<file path="src/rtl/btn_debounce_onehot_pkg.sv">
// Shared types and defaults for the push-button debounce/one-hot encoder.
// Latency: n/a (types, constants and a combinational helper only).
// Backpressure: n/a.
//
// Contents: FSM state enum, default button count and debounce length, and
// onehot_msb(), which keeps only the highest set bit of a vector.
package btn_pkg;

    typedef enum logic {
        IDLE = 1'b0,
        HELD = 1'b1
    } btn_state_t;

    localparam int N_BTN_DEFAULT    = 4;
    localparam int DEBOUNCE_DEFAULT = 500000;

    // Fixed working width so one function serves any button count up to 32.
    // Callers zero-extend their vector in and truncate the result back.
    localparam int ONEHOT_W = 32;

    // Highest set bit wins, so simultaneous presses favour the top button.
    function automatic logic [ONEHOT_W-1:0] onehot_msb(input logic [ONEHOT_W-1:0] v);
        logic [ONEHOT_W-1:0] r;
        r = '0;
        for (int i = 0; i < ONEHOT_W; i++) begin
            if (v[i]) begin
                r    = '0;
                r[i] = 1'b1;
            end
        end
        return r;
    endfunction

endpackage

</file>
<file path="src/rtl/btn_debounce_onehot_if.sv">
// Signal bundle between the button pads and the button capture register.
// Latency: n/a (wiring only).
// Backpressure: none; we is a single-cycle strobe with no ready return.
//
// Ports: btn_raw (raw pads in), botones (one-hot code), we (event strobe),
// btn_stable (debounced levels). master = the debouncer, slave = its user.
interface btn_debounce_onehot_if
    import btn_pkg::*;
#(
    parameter int N_BTN = N_BTN_DEFAULT
);
    logic [N_BTN-1:0] btn_raw;
    logic [N_BTN-1:0] botones;
    logic             we;
    logic [N_BTN-1:0] btn_stable;

    modport master (
        input  btn_raw,
        output botones,
        output we,
        output btn_stable
    );

    modport slave (
        output btn_raw,
        input  botones,
        input  we,
        input  btn_stable
    );
endinterface

</file>
<file path="src/rtl/btn_debounce_onehot_debounce_bit.sv">
// One button: 2-flop synchronizer, consecutive-mismatch counter, stable flop.
// Latency: o_stable follows a clean i_raw change DEBOUNCE_CYCLES+1 edges after first sample.
// Backpressure: none; free-running per-bit filter.
//
// Ports: clk, reset_n (async active-low), i_raw (asynchronous pad),
// o_stable (debounced level).
module btn_debounce_bit
    import btn_pkg::*;
#(
    parameter  int DEBOUNCE_CYCLES = DEBOUNCE_DEFAULT,
    localparam int CNT_W           = $clog2(DEBOUNCE_CYCLES)
) (
    input  logic clk,
    input  logic reset_n,
    input  logic i_raw,
    output logic o_stable
);

    localparam logic [CNT_W-1:0] CNT_MAX = CNT_W'(DEBOUNCE_CYCLES - 1);

    logic             r_sync1;
    logic             r_sync2;
    logic [CNT_W-1:0] r_cnt;
    logic             r_stable;

    always_ff @(posedge clk or negedge reset_n) begin
        if (!reset_n) begin
            r_sync1  <= 1'b0;
            r_sync2  <= 1'b0;
            r_cnt    <= '0;
            r_stable <= 1'b0;
        end else begin
            r_sync1 <= i_raw;
            r_sync2 <= r_sync1;
            // Any cycle agreeing with the stable level restarts the count,
            // so only an unbroken run of DEBOUNCE_CYCLES mismatches is accepted.
            if (r_sync2 == r_stable) begin
                r_cnt <= '0;
            end else if (r_cnt == CNT_MAX) begin
                r_stable <= r_sync2;
                r_cnt    <= '0;
            end else begin
                r_cnt <= r_cnt + CNT_W'(1);
            end
        end
    end

    assign o_stable = r_stable;

endmodule

</file>
<file path="src/rtl/btn_debounce_onehot.sv">
// Debounces N_BTN raw buttons and turns each press gesture into one we strobe + one-hot code.
// Latency: clean press sampled at edge k -> btn_stable after k+1+DEBOUNCE_CYCLES, we after k+2+DEBOUNCE_CYCLES.
// Backpressure: none; we is a one-cycle strobe, botones holds until the next event.
//
// Ports: clk, reset_n (async active-low), bus (master modport: btn_raw in;
// botones, we, btn_stable out).
// Optional build macro BTN_AUTOREPEAT_EN: re-pulses we every REPEAT_CYCLES
// while the selected button stays held.
module btn_debounce_onehot
    import btn_pkg::*;
#(
    parameter int N_BTN           = N_BTN_DEFAULT,
    parameter int DEBOUNCE_CYCLES = DEBOUNCE_DEFAULT
`ifdef BTN_AUTOREPEAT_EN
    ,
    parameter int REPEAT_CYCLES   = 25000000
`endif
) (
    input  logic                  clk,
    input  logic                  reset_n,
    btn_debounce_onehot_if.master bus
);

    logic [N_BTN-1:0] w_stable;
    logic [N_BTN-1:0] r_stable_q;
    logic [N_BTN-1:0] w_rise;
    logic [N_BTN-1:0] w_pick;

    btn_state_t       r_state;
    btn_state_t       w_state_nxt;
    logic [N_BTN-1:0] r_botones;
    logic [N_BTN-1:0] w_botones_nxt;
    logic             r_we;
    logic             w_we_nxt;

`ifdef BTN_AUTOREPEAT_EN
    localparam int               RPT_W   = (REPEAT_CYCLES > 2) ? $clog2(REPEAT_CYCLES) : 1;
    localparam logic [RPT_W-1:0] RPT_MAX = RPT_W'(REPEAT_CYCLES - 1);

    logic [RPT_W-1:0] r_rpt_cnt;
    logic [RPT_W-1:0] w_rpt_nxt;
`endif

    genvar g;
    generate
        for (g = 0; g < N_BTN; g++) begin : g_bit
            btn_debounce_bit #(
                .DEBOUNCE_CYCLES (DEBOUNCE_CYCLES)
            ) u_bit (
                .clk      (clk),
                .reset_n  (reset_n),
                .i_raw    (bus.btn_raw[g]),
                .o_stable (w_stable[g])
            );
        end
    endgenerate

    always_ff @(posedge clk or negedge reset_n) begin
        if (!reset_n) begin
            r_stable_q <= '0;
        end else begin
            r_stable_q <= w_stable;
        end
    end

    // Rising edges of the debounced levels only; releases never create events.
    assign w_rise = w_stable & ~r_stable_q;
    assign w_pick = N_BTN'(onehot_msb(ONEHOT_W'(w_rise)));

    always_ff @(posedge clk or negedge reset_n) begin
        if (!reset_n) begin
            r_state   <= IDLE;
            r_botones <= '0;
            r_we      <= 1'b0;
`ifdef BTN_AUTOREPEAT_EN
            r_rpt_cnt <= '0;
`endif
        end else begin
            r_state   <= w_state_nxt;
            r_botones <= w_botones_nxt;
            r_we      <= w_we_nxt;
`ifdef BTN_AUTOREPEAT_EN
            r_rpt_cnt <= w_rpt_nxt;
`endif
        end
    end

    always_comb begin
        w_state_nxt   = r_state;
        w_botones_nxt = r_botones;
        w_we_nxt      = 1'b0;
`ifdef BTN_AUTOREPEAT_EN
        w_rpt_nxt     = '0;
`endif
        case (r_state)
            IDLE: begin
                if (|w_rise) begin
                    w_botones_nxt = w_pick;
                    w_we_nxt      = 1'b1;
                    w_state_nxt   = HELD;
                end
            end
            HELD: begin
                // Stay here (swallowing any further rises) until every
                // button is released, so one gesture yields one event.
                if (w_stable == '0) begin
                    w_state_nxt = IDLE;
                end
`ifdef BTN_AUTOREPEAT_EN
                else if (|(w_stable & r_botones)) begin
                    if (r_rpt_cnt == RPT_MAX) begin
                        w_we_nxt  = 1'b1;
                        w_rpt_nxt = '0;
                    end else begin
                        w_rpt_nxt = r_rpt_cnt + RPT_W'(1);
                    end
                end
`endif
            end
            default: begin
                w_state_nxt = IDLE;
            end
        endcase
    end

    assign bus.botones    = r_botones;
    assign bus.we         = r_we;
    assign bus.btn_stable = w_stable;

endmodule

</file>
<file path="src/flat_wrapper.sv">
// flat-port wrapper written by rule: the top's interface ports become plain ports
module btn_debounce_onehot_flat import btn_pkg::*;
#(
    parameter int N_BTN           = N_BTN_DEFAULT,
    parameter int DEBOUNCE_CYCLES = DEBOUNCE_DEFAULT

)
  (clk, reset_n, bus_btn_raw, bus_botones, bus_we, bus_btn_stable);
  btn_debounce_onehot_if #(.N_BTN(N_BTN)) bus_i ();
  input  logic clk;
  input  logic reset_n;
  input wire logic [$bits(bus_i.btn_raw)-1:0] bus_btn_raw;
  output wire logic [$bits(bus_i.botones)-1:0] bus_botones;
  output wire logic [$bits(bus_i.we)-1:0] bus_we;
  output wire logic [$bits(bus_i.btn_stable)-1:0] bus_btn_stable;
  assign bus_i.btn_raw = bus_btn_raw;
  assign bus_botones = bus_i.botones;
  assign bus_we = bus_i.we;
  assign bus_btn_stable = bus_i.btn_stable;
  btn_debounce_onehot #(.N_BTN(N_BTN), .DEBOUNCE_CYCLES(DEBOUNCE_CYCLES)) u_core (.clk(clk), .reset_n(reset_n), .bus(bus_i));
endmodule
</file>
<file path="config.mk">
export PLATFORM = asap7
export DESIGN_NAME = btn_debounce_onehot_flat
export DESIGN_NICKNAME = d
export VERILOG_FILES = /design/src/rtl/btn_debounce_onehot_pkg.sv /design/src/rtl/btn_debounce_onehot_if.sv /design/src/rtl/btn_debounce_onehot_debounce_bit.sv /design/src/rtl/btn_debounce_onehot.sv /design/src/flat_wrapper.sv
export SDC_FILE = /design/constraint.sdc
export NUM_CORES = 1
export LEC_CHECK = 0
export ABC_AREA = 1
export BUFFER_PORTS_ARGS = -buffer_cell BUFx2_ASAP7_75t_R
export CORE_ASPECT_RATIO = 1.25
export CORE_UTILIZATION = 50
export CORNER = TC
export CTS_CLUSTER_DIAMETER = 8
export DETAILED_ROUTE_END_ITERATION = 10
export GPL_ROUTABILITY_DRIVEN = 0
export PLACE_DENSITY = 0.68
export SLEW_MARGIN = 15
export SYNTH_ARGS = -nofsm -noshare
export SYNTH_HDL_FRONTEND = slang
export SYNTH_SLANG_ARGS = --single-unit
</file>
<file path="constraint.sdc">
# times in ps, capacitances in fF
create_clock -name clk -period 330 [get_ports clk]
set_input_delay 66 -clock clk [delete_from_list [all_inputs] [get_ports clk]]
set_output_delay 66 -clock clk [all_outputs]
set_load 2 [all_outputs]
</file>
<file path="asap7_excerpts/config.mk">
# Excerpt of asap7/config.mk
# A value set with ?= is a default, which the design's own settings replace.
export DONT_USE_CELLS          = *x1p*_ASAP7* *xp*_ASAP7*
export DONT_USE_CELLS          += SDF* ICG*
export PLACE_DENSITY ?= 0.60
export MIN_ROUTING_LAYER       ?= M2
export MIN_CLK_ROUTING_LAYER   ?= M4
export MAX_ROUTING_LAYER       ?= M7
</file>
<file path="asap7_excerpts/tech.lef">
# Excerpt of asap7/lef/asap7_tech_1x_201209.lef
LAYER M1
  TYPE ROUTING ;
  DIRECTION VERTICAL ;
  PITCH 0.036 ;
  WIDTH 0.018 ;
END M1
LAYER M2
  TYPE ROUTING ;
  DIRECTION HORIZONTAL ;
  WIDTH 0.018 ;
  PITCH 0.045 0.036 ;
END M2
LAYER M3
  TYPE ROUTING ;
  DIRECTION VERTICAL ;
  PITCH 0.036 ;
  WIDTH 0.018 ;
END M3
LAYER M4
  TYPE ROUTING ;
  DIRECTION HORIZONTAL ;
  PITCH 0.048 ;
  WIDTH 0.024 ;
END M4
LAYER M5
  TYPE ROUTING ;
  DIRECTION VERTICAL ;
  PITCH 0.048 ;
  WIDTH 0.024 ;
END M5
LAYER M6
  TYPE ROUTING ;
  DIRECTION HORIZONTAL ;
  PITCH 0.064 ;
  WIDTH 0.032 ;
END M6
LAYER M7
  TYPE ROUTING ;
  DIRECTION VERTICAL ;
  PITCH 0.064 ;
  WIDTH 0.032 ;
  TYPE ROUTING ;
  DIRECTION VERTICAL ;
END M7
# Excerpt of asap7/lef/asap7sc7p5t_28_R_1x_220121a.lef
SITE asap7sc7p5t
  CLASS CORE ;
  SIZE 0.054 BY 0.270 ;
END asap7sc7p5t
</file>
<file path="asap7_excerpts/setRC.tcl">
# Excerpt of asap7/setRC.tcl
# Resistance in kohm and capacitance in fF, per um of wire. Final timing uses extracted values instead.
set_layer_rc -layer M2 -resistance 4.62311E-02 -capacitance 1.84542E-01
set_layer_rc -layer M3 -resistance 3.63251E-02 -capacitance 1.53955E-01
set_layer_rc -layer M4 -resistance 2.03083E-02 -capacitance 1.89434E-01
set_layer_rc -layer M5 -resistance 1.93005E-02 -capacitance 1.71593E-01
set_layer_rc -layer M6 -resistance 1.18619E-02 -capacitance 1.76146E-01
set_layer_rc -layer M7 -resistance 1.25311E-02 -capacitance 1.47030E-01
set_wire_rc -signal -resistance 3.23151E-02 -capacitance 1.73323E-01
set_wire_rc -clock -resistance 5.13971E-02 -capacitance 1.44549E-01
</file>
<file path="asap7_excerpts/cells.lib">
/* Parts of the Liberty data used for synthesis and timing (excerpt, values as in the source). It
   holds, for a selection of cell families, the type with the most instances after synthesis of the
   first run. Some cells of the worst setup path after layout of the first run are included. Delay
   tables are given for some arcs of that path, cut to the rows and columns near its slews and
   loads. Units and nominal conditions, the same in each file, are given once. Everything else is
   left out. */
/* asap7/lib/NLDM/asap7sc7p5t_INVBUF_RVT_TT_nldm_220122.lib.gz */
library (asap7sc7p5t_INVBUF_RVT_TT_nldm_211120) {
  delay_model : table_lookup;
  capacitive_load_unit (1,ff);
  leakage_power_unit : "1pW";
  time_unit : "1ps";
  voltage_unit : "1V";
  input_threshold_pct_fall : 50;
  input_threshold_pct_rise : 50;
  nom_temperature : 25;
  nom_voltage : 0.7;
  output_threshold_pct_fall : 50;
  output_threshold_pct_rise : 50;
  slew_lower_threshold_pct_fall : 10;
  slew_lower_threshold_pct_rise : 10;
  slew_upper_threshold_pct_fall : 90;
  slew_upper_threshold_pct_rise : 90;
  operating_conditions (PVT_0P7V_25C) {
    process : 1;
    temperature : 25;
    voltage : 0.7;
  }
  lu_table_template (delay_template_7x7_x1) {
    variable_1 : input_net_transition;
    variable_2 : total_output_net_capacitance;
  }
  cell (BUFx2_ASAP7_75t_R) {
    area : 0.0729;
    pin (Y) {
      direction : output;
      function : "A";
      timing () {
        related_pin : "A";
        timing_sense : positive_unate;
        timing_type : combinational;
        cell_rise (delay_template_7x7_x1) {
          index_1 ("20, 40, 80");
          index_2 ("1.44, 2.88, 5.76");
          values ( \
            "22.2077, 25.515, 31.5351", \
            "27.6291, 31.04, 37.1229", \
            "34.9755, 38.488, 44.615" \
          );
        }
      }
    }
    pin (A) {
      direction : input;
      capacitance : 0.534279;
      rise_capacitance : 0.534279;
      fall_capacitance : 0.53423;
    }
  }
  cell (INVx1_ASAP7_75t_R) {
    area : 0.04374;
    leakage_power () {
      value : 51.1588;
    }
    pin (Y) {
      direction : output;
      function : "!A";
      timing () {
        related_pin : "A";
        timing_sense : negative_unate;
        timing_type : combinational;
        cell_rise (delay_template_7x7_x1) {
          index_1 ("40, 80, 160");
          index_2 ("2.88, 5.76, 11.52");
          values ( \
            "28.2361, 39.9619, 62.513", \
            "38.7407, 54.3196, 77.9532", \
            "53.061, 74.7708, 106.1" \
          );
        }
      }
    }
    pin (A) {
      direction : input;
      capacitance : 0.619928;
      rise_capacitance : 0.619928;
      fall_capacitance : 0.619647;
    }
  }
}
/* asap7/lib/NLDM/asap7sc7p5t_SEQ_RVT_TT_nldm_220123.lib */
library (asap7sc7p5t_SEQ_RVT_TT_nldm_220123) {
  lu_table_template (delay_template_7x7) {
    variable_1 : input_net_transition;
    variable_2 : total_output_net_capacitance;
  }
  cell (DFFASRHQNx1_ASAP7_75t_R) {
    area : 0.37908;
    leakage_power () {
      value : 288.555;
    }
    pin (QN) {
      direction : output;
      function : "IQN";
      timing () {
        related_pin : "CLK";
        timing_sense : non_unate;
        timing_type : rising_edge;
        cell_fall (delay_template_7x7) {
          index_1 ("20, 40");
          index_2 ("2.88, 5.76");
          values ( \
            "72.3062, 85.7377", \
            "77.9739, 91.4094" \
          );
        }
      }
    }
    pin (CLK) {
      direction : input;
      capacitance : 0.462899;
      rise_capacitance : 0.462899;
      fall_capacitance : 0.461096;
    }
    pin (D) {
      direction : input;
      capacitance : 0.561679;
      rise_capacitance : 0.561679;
      fall_capacitance : 0.558755;
    }
    pin (RESETN) {
      direction : input;
      capacitance : 0.73979;
      rise_capacitance : 0.73979;
      fall_capacitance : 0.737324;
    }
    pin (SETN) {
      direction : input;
      capacitance : 1.07945;
      rise_capacitance : 1.07724;
      fall_capacitance : 1.07945;
    }
    ff (IQN,IQNN) {
      clear : "!SETN";
      clocked_on : "CLK";
      next_state : "!D";
      preset : "!RESETN";
    }
  }
}
/* asap7/lib/NLDM/asap7sc7p5t_SIMPLE_RVT_TT_nldm_211120.lib.gz */
library (asap7sc7p5t_SIMPLE_RVT_TT_nldm_211120) {
  cell (NAND2x1_ASAP7_75t_R) {
    area : 0.08748;
    leakage_power () {
      value : 91.2355;
    }
    pin (Y) {
      direction : output;
      function : "(!A) + (!B)";
    }
    pin (A) {
      direction : input;
      capacitance : 0.990183;
      rise_capacitance : 0.990183;
      fall_capacitance : 0.953971;
    }
    pin (B) {
      direction : input;
      capacitance : 0.990331;
      rise_capacitance : 0.988843;
      fall_capacitance : 0.990331;
    }
  }
  cell (NOR2x1_ASAP7_75t_R) {
    area : 0.08748;
    leakage_power () {
      value : 82.0628;
    }
    pin (Y) {
      direction : output;
      function : "(!A * !B)";
    }
    pin (A) {
      direction : input;
      capacitance : 1.00136;
      rise_capacitance : 0.963743;
      fall_capacitance : 1.00136;
    }
    pin (B) {
      direction : input;
      capacitance : 1.01718;
      rise_capacitance : 1.01718;
      fall_capacitance : 1.01471;
    }
  }
}
</file>
Use of the excerpt's cells after synthesis of the first run.
Instances and area: DFFASRHQNx1 (count 98, area of all instances 37.150 µm²); NOR2x1 (count 97, area of all instances 8.486 µm²); NAND2x1 (count 90, area of all instances 7.873 µm²); INVx1 (count 84, area of all instances 3.674 µm²); BUFx2 (count 5, area of all instances 0.364 µm²); other types (22) (count 202, area of all instances 22.570 µm²); all cells (count 576, area of all instances 80.117 µm²).

Slew, load and delay along the final worst setup path of the first run. Loads are pin plus wire capacitance. Wire resistance can move a delay away from a plain table lookup.

Path kind: register -> output. Clock arrival at the launching flip-flop: 64.7 ps.

Arcs: DFFASRHQNx1 (pins CLK->QN, edges rise->fall, wire delay to the input 0.0 ps, input transition 26.3 ps, output load 3.63 fF, arc delay 77.5 ps); INVx1 (pins A->Y, edges fall->rise, wire delay to the input 0.2 ps, input transition 44.1 ps, output load 4.19 fF, arc delay 34.5 ps); BUFx2 (pins A->Y, edges rise->rise, wire delay to the input 0.9 ps, input transition 46.5 ps, output load 2.17 fF, arc delay 30.5 ps).

Arrival time: 208.5 ps. Data required time: 264.0 ps. Path slack: 55.5 ps.

==> results of run 1 <==
sequential cells by signal, indices dropped and copies added (netlist names):
register / cells
u_core.g_bit.u_bit.r_sync2: 4
u_core.bus.we: 1
u_core.r_state: 1
u_core.r_stable_q: 4
u_core.g_bit.u_bit.o_stable: 4
u_core.bus.botones: 4
u_core.g_bit.u_bit.r_sync1: 4
u_core.g_bit.u_bit.r_cnt: 76
worst register-to-register path, stage delays in order (launching register included):
cell         delay, ps
DFFASRHQNx1         72
NOR2x1              28
NAND2x1             41
NOR3x1              37
AOI21x1             32
INVx2               27
AOI21x1             18
where the power goes:
part,total [mW],leakage (nW),internal [mW],switching (mW)
registers,0.209,14.2,0.205,0.00414
clock network,0.182,1.70,0.0710,0.111
logic,0.0340,39.4,0.00795,0.0261
total,0.425,55.3,0.284,0.141
path summary, 6_finish.rpt:
kind	endpoint	slack, ps	cells past startpoint
min in group clk	u_core.g_bit[3].u_bit.r_sync1$_DFF_PN0_	15	2
hold / removal	u_core.g_bit[1].u_bit.r_cnt[13]$_DFF_PN0_	8	1
hold reg to reg	u_core.g_bit[2].u_bit.r_sync2$_DFF_PN0_	44	1
setup / recovery	bus_btn_stable[1]	56	2
max in group asynchronous	u_core.g_bit[0].u_bit.r_cnt[8]$_DFF_PN0_	211	2
setup reg to reg	u_core.g_bit[2].u_bit.r_cnt[16]$_DFF_PN0_	57	6
timing repair:
action / CTS / global route
hold buffers: 4 / 0
setup endpoints to repair: 0 / 0
endpoints found under the hold margin: 4 / 0
setup buffers: 0 / 0
layer usage:
layer  up-vias  track usage, %  routed length [um]
M7           -               0                   0
M6           0               0                   0
M5           0           2.462                  26
M4          21           1.274                  57
M3         155           16.84                 680
M2        2756           16.27                 488
M1        1950               -                   -
layout make-up:
class,instances,area [um2]
clock inverters,2,0.1604
clock buffers,13,1.312
inverters,88,3.907
tie cells,98,4.287
flip-flops and latches,98,37.15
fillers,864,68.48
repair buffers,20,1.618
multi-input cells,383,38.51
well taps,104,3.033
cells in the final DEF, fill, tap and decap left out, drive strengths merged, types with 15 or more instances in the layout:
| master | n |
|---|---|
| NOR3 | 15 |
| TIEHI | 98 |
| DFFASRHQN | 98 |
| NOR2 | 100 |
| AND3 | 43 |
| BUF | 33 |
| NAND2 | 93 |
| INV | 90 |
| AND2 | 21 |
| AOI21 | 29 |
| OAI21 | 29 |
metrics by stage:
stage               hold slack (ps)  setup slack (ps)  total power [mW]
detailed placement            48.18             56.50            0.2494
global placement              47.61             63.57            0.2491
finish                        8.296             55.53            0.4252
global route                  8.540             44.18            0.4428
CTS                           11.50             53.27            0.4301
floorplan                     44.84             78.79            0.2383
cells by family after synthesis:
family,synth area share [%]
simple gates,35.38
flops,46.37
buf+inv,5.514
compound gates,11.28
xor+xnor,1.401
other cells,0.05460
==> run_results.csv, run 1 <==
group,metric,value,unit
die,fp-row-count,52,
route,first_pass_iters,3,
setup_path,critPathLaunchType,"flop",
clock_network,clk_latency,66,ps
setup_path,criticalPathCategory,"flop to output pin",
setup_path,startpoint,"u_core.g_bit[1].u_bit.o_stable$_DFFE_PN0P_",
placed_design,place_hpwl,951.2,um
timing,min_period_over_period,83.17,%
power,p_leak,55.35,nW
timing,relSlewSlack,56.81,%
yosys,yosysTopAreaCellShare,46.37,%
yosys,yosysWarningCount,1,
yosys,synthTopCellsByCount,"98 x DFFASRHQNx1, 97 x NOR2x1, 90 x NAND2x1, 84 x INVx1, 43 x AND3x1",
route,routed_via_density,6.057,
setup_path,timing.rr.start,"u_core.g_bit[2].u_bit.r_cnt[0]$_DFF_PN0_",
timing,hold_viol,0,
cells_and_area,syn2layout_area_growth,12.30,%
power,cellPowerDensity,4725,nW/um2
yosys,yosysMostFrequentCell,"DFFASRHQNx1",
cells_and_area,layout.cells.non_filler,806,
die,die-area,215.1,um2
setup_path,critical_path.top_delay_family,"flip-flops",
power,peakVddDrop,2463,uV
yosys,ys_ff_latch,98,
die,io_pins,15,
timing,final_max_slew_viol_count,0,
clock_network,cts_tree,"done",
setup_path,end_kind,"output pin",
outcome,status,"completed",
cells_and_area,diodes,0,
route,routed_wirelength,1253,um
cells_and_area,final_area,89.97,um2
yosys,yosysTopAreaCell,"DFFASRHQNx1",
setup_path,crit_chain,"INVx1 -> BUFx2",
yosys,avgSynthCellArea,0.1391,um2
cells_and_area,final_util,56.78,%
clock_network,ctsResizeCount,0,
global_route,grt_pass1_wl,2148,um
timing,rsz0062_at_grt,"no",
route,antenna_left,0,
die,initial_core_util,50.56,%
placed_design,place_area,88.21,um2
cells_and_area,drive_above_1_share,11.68,%
clock_network,clockBufferDepth,2,
global_route,grt_pass1_vias,4762,
global_route,track_usage,7.585,%
timing,fin_setup_tns,0,ps
yosys,async_reset_ff_share,100.0,%
setup_path,cp.required,264,ps
yosys,synth_area,80.12,um2
yosys,synth_ff_type,"DFFASRHQNx1",
min_path,hp-class,"input port to async pin",
clock_network,cts_sinks,98,
global_route,grt_max_degree,41,
setup_path,cp_num_buf_inv,2,
route,post_drt_wl_per_cell,1.555,um
global_route,gr-total-overflow,0,
placed_design,dp_cells,787,
timing,setup_viol,0,
setup_path,worst_path_largest_cell_delay,77,ps
setup_path,worst-path-max-fanout,4,
die,die_h,16.15,um
timing,fin_crit,274.5,ps
placed_design,io_buffers,14,
setup_path,slowest_stage,"DFFASRHQNx1",
yosys,ys_types,27,
timing,tightestPinTransition,138.2,ps
route,drc_errors,0,
yosys,synth_area_leaders,"DFFASRHQNx1 46%, NOR2x1 11%, NAND2x1 9.8%",
clock_network,numCtsBuffers,9,
die,core,158.5,um2
route,drtIter0Drc,119,
setup_path,worstPathArrival,208,ps
yosys,yosysSeqAreaShare,46.37,%
clock_network,htreeDepth,3,
cells_and_area,fin_nets,704,
yosys,syn-instance-count,576,
flow_run,cap_violations,0,
timing,max_freq,3643,MHz
clock_network,clkTransAtPathRegs,27,ps
clock_network,cts_root_buffer,"BUFx4",
route,vias,4882,
die,die-width,13.32,um
timing,fin_worst_skew,5.343,ps
Note: power is estimated with default switching activity, not from simulation.
==> inputs of run 2 (changes only) <==
--- a/config.mk
+++ b/config.mk
@@ -5,7 +5,7 @@
 export SDC_FILE = /design/constraint.sdc
 export NUM_CORES = 1
 export LEC_CHECK = 0
-export ABC_AREA = 1
+export ABC_AREA = 0
 export BUFFER_PORTS_ARGS = -buffer_cell BUFx2_ASAP7_75t_R
 export CORE_ASPECT_RATIO = 1.25
 export CORE_UTILIZATION = 50
==> constraint.sdc (replaced) <==
# times in ps, capacitances in fF
create_clock -name clk -period 275 [get_ports clk]
set_input_delay 55 -clock clk [delete_from_list [all_inputs] [get_ports clk]]
set_output_delay 55 -clock clk [all_outputs]
set_load 2 [all_outputs]
==> run_results.csv, run 2 <==
group,metric,value,unit
setup_path,worstPathArrival,334,ps
placed_design,io_buffers,14,
route,drtIter0Drc,136,
yosys,synth_area_leaders,"DFFASRHQNx1 52%, AND3x1 5.8%, OR3x1 5.2%",
timing,fin_worst_skew,5.034,ps
setup_path,rr_endpoint,"u_core.g_bit[1].u_bit.r_cnt[18]$_DFF_PN0_",
cells_and_area,diodes,0,
yosys,synth_ff_type,"DFFASRHQNx1",
die,die_h,15.40,um
power,cellPowerDensity,6189,nW/um2
clock_network,cts_root_buffer,"BUFx4",
timing,fin_setup_tns,0,ps
placed_design,place_area,82.58,um2
yosys,avgSynthCellArea,0.1522,um2
setup_path,timing.rr.start,"u_core.g_bit[1].u_bit.r_cnt[0]$_DFF_PN0_",
cells_and_area,drive_above_1_share,23.02,%
timing,rsz0062_at_grt,"no",
setup_path,r2r_cells,5,
route,routed_wirelength,1185,um
setup_path,r2r_setup_slack,3,ps
clock_network,clkTransAtPathRegs,27,ps
min_path,hp-start,"bus_btn_raw[2]",
route,drc_errors,0,
timing,max_freq,3680,MHz
yosys,synth_area,71.84,um2
timing,relSlewSlack,60.80,%
cells_and_area,largest_register,"u_core.g_bit.u_bit.r_cnt",
die,fp-row-count,49,
timing,hold_viol,0,
die,die-area,195.9,um2
clock_network,clockBufferDepth,2,
timing,setup_viol,0,
min_path,min_path_cells,2,
min_path,hold_end,"u_core.g_bit[2].u_bit.r_sync1$_DFF_PN0_",
cells_and_area,fin_nets,632,
setup_path,crit_path_frequent_cell,"OR5x1",
setup_path,critical_path.top_delay_family,"simple AND/OR/NAND/NOR gates",
clock_network,cts_tree,"done",
setup_path,criticalPathCategory,"flop to flop",
clock_network,numCtsBuffers,9,
yosys,yosysSeqAreaShare,51.72,%
cells_and_area,largest_register_ff_count,76,
placed_design,dp_worst_setup_slack,10.35,ps
timing,layout_setup_ws,3.267,ps
die,die-width,12.72,um
global_route,track_usage,7.610,%
placed_design,dp_cells,706,
flow_run,cap_violations,0,
cells_and_area,final_area,84.61,um2
setup_path,end_kind,"flop",
timing,final_max_slew_viol_count,0,
outcome,status,"completed",
global_route,grt_max_degree,39,
power,p_sw_share,33.04,%
power,p_leak,58.70,nW
clock_network,cts_sinks,98,
global_route,gr-total-overflow,0,
global_route,grt.busiest_layer,"M2",
timing,min_period_over_period,98.81,%
cells_and_area,layout_common_cells,"98 x DFFASRHQNx1, 98 x TIEHIx1, 58 x INVx1, 48 x AND3x1, 43 x OR3x1",
power,p_comb_share,9.6,%
route,routed_via_density,6.581,
yosys,yosysTopAreaCell,"DFFASRHQNx1",
cells_and_area,syn2layout_area_growth,17.78,%
power,peakVddDrop,2240,uV
yosys,ys_ff_latch,98,
global_route,grt_pass1_vias,4523,
yosys,yosysTopAreaCellShare,51.72,%
yosys,ys_types,26,
timing,tightestPinTransition,125.4,ps
yosys,syn-instance-count,472,
setup_path,crit_chain,"OR5x1 -> OR5x1 -> OA21x2 -> BUFx3 -> AND3x1",
yosys,synthTopCellsByCount,"98 x DFFASRHQNx1, 58 x INVx1, 48 x AND3x1, 43 x OR3x1, 33 x NAND2x1",
setup_path,cp.required,337,ps
timing,fin_crit,271.7,ps
global_route,use_m2,17.62,%
route,vias,4791,
clock_network,ctsResizeCount,0,
placed_design,place_hpwl,866.5,um
global_route,grt_pass1_wl,2028,um
clock_network,htreeDepth,3,
yosys,async_reset_ff_share,100.0,%
power,p_int,0.3505,mW
route,first_pass_iters,3,
clock_network,clk_latency,66,ps
die,core,141.5,um2
power,switchingPower,0.1730,mW
setup_path,slowest_stage,"DFFASRHQNx1",
cells_and_area,layout.cells.non_filler,728,
setup_path,cp_num_buf_inv,1,
min_path,hp-class,"input port to flop",
route,antenna_left,0,
power,clkPwrFrac,42.5,%
die,io_pins,15,
yosys,yosysWarningCount,1,
global_route,gr-usage-m4,1.793,%
yosys,yosysMostFrequentCell,"DFFASRHQNx1",
global_route,use_m3,15.83,%
setup_path,critPathLaunchType,"flop",
power,pwr-share-seq,47.9,%
route,post_drt_wl_per_cell,1.628,um
clock_network,postCtsSetupBuffers,0,
die,initial_core_util,50.78,%
setup_path,worst-path-max-fanout,5,
setup_path,worst_path_largest_cell_delay,69,ps
==> run 2: changes by cell type in the layout (fill, tap and decap cells not counted), moves of 13 or more <==
| cell | delta |
|---|---|
| NOR2x1 | -89 |
| INVx1 | -26 |
| BUFx3 | +38 |
| AOI21x1 | -24 |
| NAND3x1 | -13 |
| AND4x1 | +15 |
| OR4x1 | +22 |
| NAND2x1 | -57 |
| OR2x2 | +14 |
| OR3x1 | +37 |
==> run 2: logic make-up after synthesis <==
group / synth area share, %
compound gates: 10.66
flops: 51.72
simple gates: 28.74
xor+xnor: 3.572
other cells: 0.06089
buf+inv: 5.257
==> run 2: area by class of cell <==
cell class	instances	area, um2
fillers	738	56.85
flip-flops and latches	98	37.15
multi-input cells	298	30.87
repair buffers	63	5.395
tie cells	98	4.287
well taps	98	2.858
inverters	58	2.537
clock buffers	11	1.196
clock inverters	4	0.3208
==> run 2: metal layers <==
| layer | up-vias | wire [um] |
|---|---|---|
| M6 | 0 | 0 |
| M3 | 160 | 627 |
| M7 | - | 0 |
| M5 | 0 | 19 |
| M2 | 2755 | 469 |
| M1 | 1857 | - |
| M4 | 19 | 67 |
==> run 2: worst max path at each step <==
stage	cells past startpoint	startpoint	end	slack, ps
finish	5	u_core.g_bit[1].u_bit.r_cnt[0]$_DFF_PN0_	u_core.g_bit[1].u_bit.r_cnt[18]$_DFF_PN0_	3
global route	5	u_core.g_bit[1].u_bit.r_cnt[0]$_DFF_PN0_	u_core.g_bit[1].u_bit.r_cnt[16]$_DFF_PN0_	0.2
CTS	4	u_core.g_bit[1].u_bit.r_cnt[1]$_DFF_PN0_	u_core.g_bit[1].u_bit.r_cnt[15]$_DFF_PN0_	4
detailed placement	5	u_core.g_bit[1].u_bit.r_cnt[1]$_DFF_PN0_	u_core.g_bit[1].u_bit.r_cnt[16]$_DFF_PN0_	10
global placement	5	u_core.g_bit[1].u_bit.r_cnt[1]$_DFF_PN0_	u_core.g_bit[1].u_bit.r_cnt[16]$_DFF_PN0_	15
floorplan	4	u_core.g_bit[1].u_bit.r_cnt[1]$_DFF_PN0_	u_core.g_bit[1].u_bit.r_cnt[15]$_DFF_PN0_	2
==> run 2: power by group through the flow <==
stage                     Sequential, mW  Clock [mW]  Combinational [mW]
after floorplan                    0.262           0              0.0265
after global placement             0.259           0              0.0477
after detailed placement           0.259           0              0.0482
after CTS                          0.251       0.228              0.0495
after global routing               0.251       0.238              0.0535
final                              0.251       0.223              0.0502
==> run 2: what timing repair did <==
item	in CTS	in global routing
hold endpoints to repair	11	2
setup endpoints to repair	0	3
hold buffers	5	2
==> run 2: stage by stage <==
| stage | power (mW) | util, % | hold WS (ps) |
|---|---|---|---|
| 6_report | 0.5236 | 59.81 | 4.233 |
| 4_1_cts | 0.5282 | 59.71 | 1.339 |
| 2_1_floorplan | 0.2881 | - | 33.84 |
| 3_5_place_dp | 0.3073 | 58.38 | 47.09 |
| 3_3_place_gp | 0.3066 | 58.38 | 47.08 |
| 5_1_grt | 0.5427 | 59.81 | 0.3344 |
==> inputs of run 3 (changes only) <==
--- a/config.mk
+++ b/config.mk
@@ -8,12 +8,12 @@
 export ABC_AREA = 0
 export BUFFER_PORTS_ARGS = -buffer_cell BUFx2_ASAP7_75t_R
 export CORE_ASPECT_RATIO = 1.25
-export CORE_UTILIZATION = 50
+export CORE_UTILIZATION = 55
 export CORNER = TC
 export CTS_CLUSTER_DIAMETER = 8
 export DETAILED_ROUTE_END_ITERATION = 10
 export GPL_ROUTABILITY_DRIVEN = 0
-export PLACE_DENSITY = 0.68
+export PLACE_DENSITY = 0.74
 export SLEW_MARGIN = 15
 export SYNTH_ARGS = -nofsm -noshare
 export SYNTH_HDL_FRONTEND = slang
==> run_results.csv, run 3 (synthesis gave the netlist of run 2 again) <==
group,metric,value,unit
outcome,status,"completed",
placed_design,dp_cells,704,
cells_and_area,layout_common_cells,"98 x DFFASRHQNx1, 98 x TIEHIx1, 58 x INVx1, 48 x AND3x1, 47 x BUFx3",
timing,setup_viol,0,
die,initial_core_util,55.76,%
setup_path,worst-path-max-fanout,7,
cells_and_area,num-fill-cells,709,
timing,final_max_slew_viol_count,0,
timing,fin_worst_skew,4.953,ps
cells_and_area,syn2layout_area_growth,18.35,%
route,drtIter0Drc,128,
power,p_comb_share,9.4,%
timing,min_period_over_period,97.14,%
clock_network,htreeDepth,3,
route,antenna_left,0,
power,cellPowerDensity,6319,nW/um2
power,p_leak,59.65,nW
power,peakVddDrop,3416,uV
setup_path,end_kind,"flop",
die,die_h,14.78,um
timing,tightestPinTransition,140.5,ps
cells_and_area,final_area,85.02,um2
placed_design,io_buffers,14,
clock_network,ctsResizeCount,0,
cells_and_area,layout.cells.non_filler,731,
die,fp-row-count,47,
clock_network,cts_root_buffer,"BUFx4",
timing,max_freq,3744,MHz
timing,fin_setup_tns,0,ps
die,io_pins,15,
setup_path,critPathLaunchType,"flop",
setup_path,criticalPathCategory,"flop to flop",
route,vias,4895,
timing,fin_crit,267.1,ps
cells_and_area,largest_register,"u_core.g_bit.u_bit.r_cnt",
timing,relSlewSlack,56.08,%
route,wl_m4,99,um
die,die-area,180.6,um2
global_route,gr-total-overflow,0,
power,pwr-share-seq,46.7,%
cells_and_area,drive_above_1_share,23.86,%
route,wl_m2,445,um
min_path,hp-class,"input port to async pin",
power,p_sw_share,34.18,%
timing,hold_viol,0,
power,switchingPower,0.1836,mW
clock_network,clkTransAtPathRegs,29,ps
cells_and_area,diodes,0,
placed_design,place_hpwl,870.8,um
global_route,grt_pass1_wl,2037,um
route,routed_wirelength,1208,um
cells_and_area,final-seq-area,37.15,um2
clock_network,clockBufferDepth,2,
clock_network,clk_latency,67,ps
route,first_pass_iters,4,
setup_path,worstPathArrival,329,ps
route,routed_via_density,6.696,
power,p_int,0.3535,mW
route,post_drt_wl_per_cell,1.653,um
cells_and_area,fin_nets,638,
timing,rsz0062_at_grt,"no",
cells_and_area,largest_register_ff_count,76,
clock_network,cts_tree,"done",
route,wl_m3,640,um
route,drc_errors,0,
setup_path,cp.required,337,ps
placed_design,place_area,82.52,um2
global_route,grt_pass1_vias,4490,
die,die-width,12.22,um
flow_run,cap_violations,0,
setup_path,r2r_cells,4,
power,power,0.5372,mW
clock_network,numCtsBuffers,9,
cells_and_area,multi_input_area,30.87,um2
global_route,grt_max_degree,40,
global_route,track_usage,8.541,%
clock_network,cts_sinks,98,
power,clkPwrFrac,43.9,%
die,core,128.8,um2
## run 3: changes by cell type in the layout (fill, tap and decap cells not counted), sizes merged
| cell | previous run | this run |
|---|---|---|
| BUF | 74 | 80 |
| INV | 62 | 63 |
## run 3: what timing repair did
item	CTS	global route
hold endpoints to repair	4	4
setup buffers	1	2
setup endpoints to repair	2	1
hold buffers	4	4
## run 3: area by class of cell
class	instances	share of cell area [%]
flip-flops and latches	98	43.70
multi-input cells	298	36.31
repair buffers	69	6.808
tie cells	98	5.042
well taps	94	3.224
inverters	58	2.984
clock buffers	11	1.406
clock inverters	5	0.5316
## run 3: final timing paths
| kind | from | to | slack [ps] |
|---|---|---|---|
| min in group clk | bus_btn_raw[1] | u_core.g_bit[1].u_bit.r_sync1$_DFF_PN0_ | 19 |
| worst min register to register | u_core.g_bit[3].u_bit.r_sync1$_DFF_PN0_ | u_core.g_bit[3].u_bit.r_sync2$_DFF_PN0_ | 43 |
| max in group asynchronous | reset_n | u_core.g_bit[3].u_bit.r_cnt[5]$_DFF_PN0_ | 191 |
| worst min-delay path | reset_n | u_core.bus.botones[2]$_DFFE_PN0P_ | 3 |
| worst max-delay path | u_core.g_bit[1].u_bit.r_cnt[1]$_DFF_PN0_ | u_core.g_bit[1].u_bit.r_cnt[15]$_DFF_PN0_ | 8 |
| worst max register to register | u_core.g_bit[1].u_bit.r_cnt[1]$_DFF_PN0_ | u_core.g_bit[1].u_bit.r_cnt[15]$_DFF_PN0_ | 8 |
## run 3: power groups by stage
stage                     Clock [mW]  Sequential [mW]  Combinational [mW]
after floorplan                    0            0.262              0.0265
after global placement             0            0.260              0.0458
after detailed placement           0            0.260              0.0464
after CTS                      0.238            0.251              0.0483
after global routing           0.250            0.251              0.0539
final                          0.236            0.251              0.0507
## run 3: per-stage QoR
stage               util [%]  setup slack, ps  hold slack (ps)
detailed placement     64.06           -2.499            47.19
CTS                    65.63            2.588           0.5946
floorplan                  -            1.926            33.84
global placement       64.06            3.265            47.80
finish                 65.99            7.875            2.559
global route           65.99            1.407            2.559
## run 3: layer usage
layer	vias up	track usage (%)	share of wire (%)
M6	0	0	0
M4	24	1.723	8.2
M1	1870	-	-
M7	-	0	0
M2	2755	19.68	37
M3	246	18.03	53
M5	0	2.261	1.8
## run 3: worst max-delay path: stages, from the launching register on
cell         delay (ps)
DFFASRHQNx1          78
OR5x1                56
OR5x1                50
OA21x2               36
OA211x2              42
